[config.mk]
export PLATFORM = asap7
export DESIGN_NAME = fp_add_sub
export DESIGN_NICKNAME = d
export VERILOG_FILES = /design/src/rtl/fp_add_sub.sv
export SDC_FILE = /design/constraint.sdc
export NUM_CORES = 1
export LEC_CHECK = 0
export ABC_AREA = 0
export BUFFER_PORTS_ARGS = -buffer_cell BUFx2_ASAP7_75t_R
export CAP_MARGIN = 10
export CORE_ASPECT_RATIO = 1.1
export CORE_UTILIZATION = 35
export CORNER = WC
export CTS_CLUSTER_SIZE = 10
export DETAILED_ROUTE_END_ITERATION = 12
export SLEW_MARGIN = 20
export SYNTH_ARGS = -nofsm -noshare
export SYNTH_HDL_FRONTEND = slang
export SYNTH_SLANG_ARGS = --single-unit
[constraint.sdc]
# times in ps, capacitances in fF
create_clock -name clk -period 3080 [get_ports clk]
set_input_delay 770 -clock clk [delete_from_list [all_inputs] [get_ports clk]]
set_output_delay 770 -clock clk [all_outputs]
set_load 1 [all_outputs]
[src/rtl/fp_add_sub.sv]
// Multi-cycle IEEE-754 single-precision adder: flush-to-zero inputs/outputs,
// round to nearest even, result and done held until the next request.
module fp_add_sub (
  input  logic        clk,
  input  logic        reset,
  input  logic [31:0] a1,
  input  logic [31:0] a2,
  input  logic        start,
  output logic [31:0] result,
  output logic        done
);

  localparam int unsigned WW = 32;
  localparam int unsigned EW = 8;
  localparam int unsigned MW = 24;
  localparam int unsigned GW = MW + 3;
  localparam int unsigned SW = GW + 1;
  localparam int unsigned XW = EW + 1;
  localparam int unsigned LW = 5;

  typedef enum logic [2:0] {IDLE, UNPACK, ALIGN, ADD, NORM, ROUND, DONE} state_t;

  state_t state_q, state_d;
  logic   rph_q;

  logic [WW-1:0] ra_q, rb_q;
  logic          sa_q, sb_q;
  logic [EW-1:0] ea_q, eb_q;
  logic [MW-1:0] ma_q, mb_q;
  logic          spec_q;
  logic [WW-1:0] spec_val_q;
  logic          sx_q, sub_q;
  logic [EW-1:0] ex_q;
  logic [GW-1:0] mx_q, my_q;
  logic [SW-1:0] sum_q;
  logic          sn_q, zr_q;
  logic [XW-1:0] en_q;
  logic [GW-1:0] mn_q;
  logic [MW:0]   mr_q;

  // Next-state logic
  always_comb begin
    state_d = state_q;
    case (state_q)
      IDLE:    if (start) state_d = UNPACK;
      UNPACK:  state_d = ALIGN;
      ALIGN:   state_d = ADD;
      ADD:     state_d = NORM;
      NORM:    state_d = ROUND;
      ROUND:   if (rph_q) state_d = DONE;
      DONE:    if (start) state_d = UNPACK;
      default: state_d = IDLE;
    endcase
  end

  // Unpack: field split and NaN/infinity screening
  logic [EW-1:0]   exp_a_c, exp_b_c;
  logic            nan_a_c, nan_b_c, inf_a_c, inf_b_c, spec_c;
  logic [WW-1:0]   spec_val_c;

  always_comb begin
    exp_a_c    = ra_q[30:23];
    exp_b_c    = rb_q[30:23];
    nan_a_c    = (&exp_a_c) && (|ra_q[22:0]);
    nan_b_c    = (&exp_b_c) && (|rb_q[22:0]);
    inf_a_c    = (&exp_a_c) && !(|ra_q[22:0]);
    inf_b_c    = (&exp_b_c) && !(|rb_q[22:0]);
    spec_c     = nan_a_c || nan_b_c || inf_a_c || inf_b_c;
    spec_val_c = rb_q;
    if (nan_a_c || nan_b_c || (inf_a_c && inf_b_c && (ra_q[31] ^ rb_q[31])))
      spec_val_c = 32'h7FC0_0000;
    else if (inf_a_c)
      spec_val_c = ra_q;
  end

  // Align: order by magnitude, shift the smaller with guard/round/sticky
  logic          a_big_c, s_big_c;
  logic [EW-1:0] e_big_c, e_sml_c, diff_c;
  logic [MW-1:0] m_big_c, m_sml_c;
  logic [52:0]   wide_c;
  logic [GW-1:0] al_c;

  always_comb begin
    a_big_c = {ea_q, ma_q} >= {eb_q, mb_q};
    s_big_c = a_big_c ? sa_q : sb_q;
    e_big_c = a_big_c ? ea_q : eb_q;
    e_sml_c = a_big_c ? eb_q : ea_q;
    m_big_c = a_big_c ? ma_q : mb_q;
    m_sml_c = a_big_c ? mb_q : ma_q;
    diff_c  = e_big_c - e_sml_c;
    wide_c  = {m_sml_c, 29'b0} >> diff_c;
    al_c    = {wide_c[52:27], wide_c[26] | (|wide_c[25:0])};
    if (diff_c >= 8'd26)
      al_c = {26'b0, |m_sml_c};
  end

  // Add/subtract magnitudes; mx is never smaller than my
  logic [SW-1:0] sum_c;

  always_comb begin
    if (sub_q) sum_c = {1'b0, mx_q} - {1'b0, my_q};
    else       sum_c = {1'b0, mx_q} + {1'b0, my_q};
  end

  // Normalise: carry right-shift, or leading-zero left-shift with underflow flush
  logic [LW-1:0] lz_c;
  logic [GW-1:0] mn_c;
  logic [XW-1:0] en_c;
  logic          zr_c, sn_c;

  always_comb begin
    lz_c = '0;
    for (int i = 0; i < 27; i++)
      if (sum_q[i]) lz_c = LW'(26 - i);
    mn_c = sum_q[GW-1:0] << lz_c;
    en_c = {1'b0, ex_q} - {4'b0, lz_c};
    zr_c = 1'b0;
    sn_c = sx_q;
    if (sum_q[SW-1]) begin
      mn_c = {sum_q[27:2], sum_q[1] | sum_q[0]};
      en_c = {1'b0, ex_q} + 9'd1;
    end else if (sum_q == '0) begin
      zr_c = 1'b1;
      sn_c = sx_q & ~sub_q;
    end else if ({1'b0, ex_q} <= {4'b0, lz_c}) begin
      zr_c = 1'b1;
    end
  end

  // Round to nearest even, then renormalise and pack
  logic          inc_c;
  logic [MW:0]   mr_c;
  logic [XW-1:0] e_fin_c;
  logic [22:0]   frac_c;
  logic [WW-1:0] res_c;

  always_comb begin
    inc_c   = mn_q[2] & (mn_q[3] | mn_q[1] | mn_q[0]);
    mr_c    = {1'b0, mn_q[26:3]} + 25'(inc_c);
    e_fin_c = en_q + {8'b0, mr_q[MW]};
    frac_c  = mr_q[MW] ? mr_q[23:1] : mr_q[22:0];
    res_c   = {sn_q, e_fin_c[7:0], frac_c};
    if (spec_q)
      res_c = spec_val_q;
    else if (zr_q)
      res_c = {sn_q, 31'b0};
    else if (e_fin_c >= 9'd255)
      res_c = {sn_q, 8'hFF, 23'b0};
  end

  // State, datapath and output registers
  always_ff @(posedge clk or posedge reset) begin
    if (reset) begin
      state_q    <= IDLE;
      rph_q      <= 1'b0;
      ra_q       <= '0;
      rb_q       <= '0;
      sa_q       <= 1'b0;
      sb_q       <= 1'b0;
      ea_q       <= '0;
      eb_q       <= '0;
      ma_q       <= '0;
      mb_q       <= '0;
      spec_q     <= 1'b0;
      spec_val_q <= '0;
      sx_q       <= 1'b0;
      sub_q      <= 1'b0;
      ex_q       <= '0;
      mx_q       <= '0;
      my_q       <= '0;
      sum_q      <= '0;
      sn_q       <= 1'b0;
      zr_q       <= 1'b0;
      en_q       <= '0;
      mn_q       <= '0;
      mr_q       <= '0;
      result     <= '0;
      done       <= 1'b0;
    end else begin
      state_q <= state_d;
      rph_q   <= (state_q == ROUND) ? ~rph_q : 1'b0;
      case (state_q)
        IDLE, DONE: begin
          if (start) begin
            ra_q <= a1;
            rb_q <= a2;
            done <= 1'b0;
          end
        end
        UNPACK: begin
          sa_q       <= ra_q[31];
          sb_q       <= rb_q[31];
          ea_q       <= exp_a_c;
          eb_q       <= exp_b_c;
          ma_q       <= (exp_a_c == '0) ? '0 : {1'b1, ra_q[22:0]};
          mb_q       <= (exp_b_c == '0) ? '0 : {1'b1, rb_q[22:0]};
          spec_q     <= spec_c;
          spec_val_q <= spec_val_c;
        end
        ALIGN: begin
          sx_q  <= s_big_c;
          sub_q <= sa_q ^ sb_q;
          ex_q  <= e_big_c;
          mx_q  <= {m_big_c, 3'b000};
          my_q  <= al_c;
        end
        ADD: sum_q <= sum_c;
        NORM: begin
          mn_q <= mn_c;
          en_q <= en_c;
          zr_q <= zr_c;
          sn_q <= sn_c;
        end
        ROUND: begin
          if (!rph_q) begin
            mr_q <= mr_c;
          end else begin
            result <= res_c;
            done   <= 1'b1;
          end
        end
        default: ;
      endcase
    end
  end

endmodule

-- Word level (Yosys, flattened, before mapping)
Index checks and enable logic that the tools add are counted.
- bits in registers: 352
- input port bits: 67
- output and inout bits: 33
- logic and storage cells: 141
- magnitude comparators: 4
- muxes and demuxes: 56
- bitwise gates (word level): 10
- shift-type cells: 2
- reductions and logical operators: 29
- add/sub/neg operators: 7
- eq/ne operators: 8
- operators by type and width (cell ; count):
    $mux W5 ; 27
    $mux W24 ; 4
    $mux W32 ; 3
    $mux W31 ; 2
    $mux W27 ; 2
    $shr A53 B8 Y53 ; 1
    $reduce_or A23 Y1 ; 2
    $ge A32 B32 Y1 ; 1
    $add A27 B27 Y28 ; 1
    $logic_not A28 Y1 ; 1
    $mux W28 ; 1
    $sub A27 B27 Y28 ; 1
    $shl A27 B5 Y27 ; 1
    $reduce_or A26 Y1 ; 1
    $add A24 B1 Y25 ; 1
    $reduce_or A24 Y1 ; 1
    $mux W23 ; 1
    $pmux W3 S6 ; 1
    $logic_not A8 Y1 ; 2
    $mux W8 ; 2
    $reduce_and A8 Y1 ; 2
    $add A8 B1 Y9 const B ; 1
    $add A9 B1 Y9 ; 1
    $eq A3 B3 Y1 const B ; 3
    other kinds (25) ; 53

-- Logic depth before layout (Yosys ltp)
- depth after elaboration: 31
- mapped depth: 22
- depth with buffers taken out: 20

-- Worst setup path before layout
OpenSTA, ideal clock, no wires.
- kind: in2reg
- from: input port start
- to: register rb_q[5]
- path buffers: 2
- stages: 6
- required time: 3045.9 ps
- path slack: 2052.1 ps
- setup time: 34.1 ps
- data arrival time: 993.8 ps
- cell sequence: NAND2x1 > OR3x1 > BUFx2 > BUFx2 > NAND2x1 > OA21x2
- cells in the longest elaborated chain, start to end: 1
- ends and longest elaborated chain (item ; line ; RTL):
    from (decl) ; 8 ; input logic start,
    $reduce_and A2 Y1 (no line) ; n/a ;
    to (signal assigned) ; 157 ; rb_q <= '0;
    to (signal assigned) ; 186 ; rb_q <= a2;
    to (decl) ; 26 ; logic [WW-1:0] ra_q, rb_q;
No other way between the ends.
A chain may end at the register's enable or synchronous reset.

-- Worst setup path in the final report
- from: input port start
- to: register rb_q[2]
Same word-level chain as after synthesis.

==> qor.yml <==
outcome:
  status: "completed"
logic_synthesis:
  synth_area_per_cell_um2: 0.134
  async_reset_ff_share_pct: 100
  synth_cell_types: 51
  synthFlopType: "DFFASRHQNx1"
  netlist_top_cells_area: "DFFASRHQNx1, AO21x1, OA21x2"
  yosys-top-cells-count: "DFFASRHQNx1, AO21x1, INVx1, NAND2x1, OA21x2"
  synthCells: 2705
  synth-seq-cells: 352
  synth_area_leader_cell: "DFFASRHQNx1"
  synthMostInstantiatedCell: "DFFASRHQNx1"
  syn_area_um2: 364
  ys.warnings.count: 1
  yosysTopAreaCellShare_pct: 36.7
  seq_area_frac_synth_pct: 36.7
global_route:
  grt_use_m3_pct: 19.0
  grt-busiest-layer: "M2"
  grt_pass1_vias: 23100
  grt_pass1_wl_um: 13600
  grt_use_total_pct: 9.11
  m4_usage_pct: 1.46
  grtUsagem2_pct: 22.5
  grt_max_degree: 88
  overflow: 0
critical_path:
  arrival_ps: 1311
  worstSetupPathType: "in -> reg"
  crit_path_end_kind: "register"
  cp-start-kind: "input port"
  path_max_fanout: 66
  required_ps: 3177
sta:
  max-slew-margin-rel_pct: 24.5
  setup_tns_ps: 0
  rsz0062_at_grt: "no"
  setup_viol: 0
  report.final.slew_viol_count: 0
  max_freq_mhz: 824
  worstMarginPinSlew_ps: 242
  fin_crit_sh_pct: 39.4
  finClkSkew_ps: 16.6
  finalHoldViolCount: 0
  whs_ps: 82.5
  finalCriticalPeriod_ps: 1214
clock_tree:
  clk_latency_ps: 141
  numClockSinks: 352
  cts_root_buf: "BUFx8"
  hold_buffers: 0
  htree_num_levels: 2
  cts_setup_buffers: 0
  cts.clk_slew.worst_paths_ps: 16
  post_cts_resized: 0
  clockBufferDepth: 3
  cts_tree: "built"
  cts_buffers: 41
min_path:
  hp-class: "reg -> reg"
route:
  vias_per_cell: 8.07
  ant_nets: 0
  vias: 27100
  drc_errors: 0
  routedWlPerCell_um: 2.74
  first_pass_iters: 4
  drtIter0Drc: 831
  wl_um: 9180
floorplanning:
  start_util_pct: 35.4
  fp.dieH_um: 35.8
  die_w_um: 32.7
  dieArea_um2: 1170
  core-area_um2: 1030
  rows: 124
  io_pins: 100
run:
  cap_viol_max_count: 0
placed_design:
  port_buffers: 99
  place.gp.congestion: 0.590
  dp_hpwl_um: 6800
layout:
  drive_gt1_share_pct: 28.9
  num_antenna_cells: 0
  nets: 3112
  utilization_pct: 38.9
  syn2layout_area_growth_pct: 9.91
critical path, stage by stage:
cell     delay (ps)
BUFx2            30
NAND2x1          20
OR3x1           114
BUFx5           132
BUFx3           138
OA21x2           69
layout make-up:
| class | instances | area (um^2) |
|---|---|---|
| fill | 5137 | 627 |
| sequential | 352 | 133 |
| clock inverter | 4 | 1.47 |
| multi-input combinational | 1898 | 204 |
| inverter | 246 | 10.8 |
| tap | 311 | 9.07 |
| tie | 352 | 15.4 |
| timing repair buffer | 150 | 13.0 |
| clock buffer | 42 | 12.6 |
per-stage QoR:
stage,instance area [um^2],std cells,setup slack [ps]
2_1_floorplan,379,3056,589
3_3_place_gp,383,3298,1737
3_5_place_dp,384,3301,1735
4_1_cts,398,3347,1878
5_1_grt,400,3355,1849
6_report,400,3355,1866
flip-flops by register name, summed over array words and instances, names as in the netlist, 3 cells and up:
signal	count
ex_q	8
eb_q	8
ea_q	8
rb_q	32
mb_q	24
ma_q	24
spec_val_q	32
en_q	9
result	32
sum_q	28
state_q	3
ra_q	32
my_q	27
mn_q	27
mx_q	24
mr_q	25
cell families (layout without fill, tap and decap cells):
| logic type | after synthesis | in the layout | synth area share (%) |
|---|---|---|---|
| flops | 352 | 352 | 36.7 |
| other cells | 1 | 352 | 0.0120 |
| simple gates | 772 | 772 | 19.2 |
| compound gates | 975 | 975 | 30.4 |
| xor+xnor | 112 | 112 | 4.96 |
| fa+ha+maj | 39 | 39 | 1.49 |
| buf+inv | 454 | 442 | 7.23 |
cells in the final DEF, fill, tap and decap left out, types with 5 or more instances in the layout:
cell type,instances
OR4x1,21
AND2x2,113
AND3x1,135
BUFx3,6
OAI21x1,51
BUFx2,127
AOI21x1,57
OR3x1,116
NAND2x1,216
AO21x1,283
OR2x2,40
MAJx2,35
XNOR2x2,80
XNOR2x1,5
AOI211x1,16
AO22x1,15
AO221x1,52
OA211x2,131
AOI22x1,18
AND5x1,17
OA22x2,8
AO32x1,16
XOR2x2,27
AO31x2,6
AND4x1,24
DFFASRHQNx1,352
OA21x2,214
BUFx16f,40
INVx1,244
AO222x2,5
BUFx8,6
OR5x1,11
TIEHIx1,352
OAI22x1,81
NOR2x1,68
per-layer routing:
metal,wire length [um],vias to the layer above,share of wire [%]
M7,0,-,0
M6,0,0,0
M5,165,0,1.8
M4,733,139,8.0
M3,4620,1437,50
M2,3660,15600,40
M1,-,9874,-
path summary, 6_finish.rpt:
kind	startpoint	end	slack (ps)	depth (start not counted)
worst max-delay path	start	rb_q[2]	1866	6
worst min-delay path	spec_val_q[14]	spec_val_q[14]	82	1
worst max register to register	eb_q[0]	my_q[0]	1879	15
worst min register to register	spec_val_q[14]	spec_val_q[14]	82	1
max in group asynchronous	reset	mr_q[13]	2088	4
min in group asynchronous	reset	my_q[17]	665	2
Power is not shown: default switching activity piles up to over one toggle a cycle in this logic, so the estimate is an artifact.
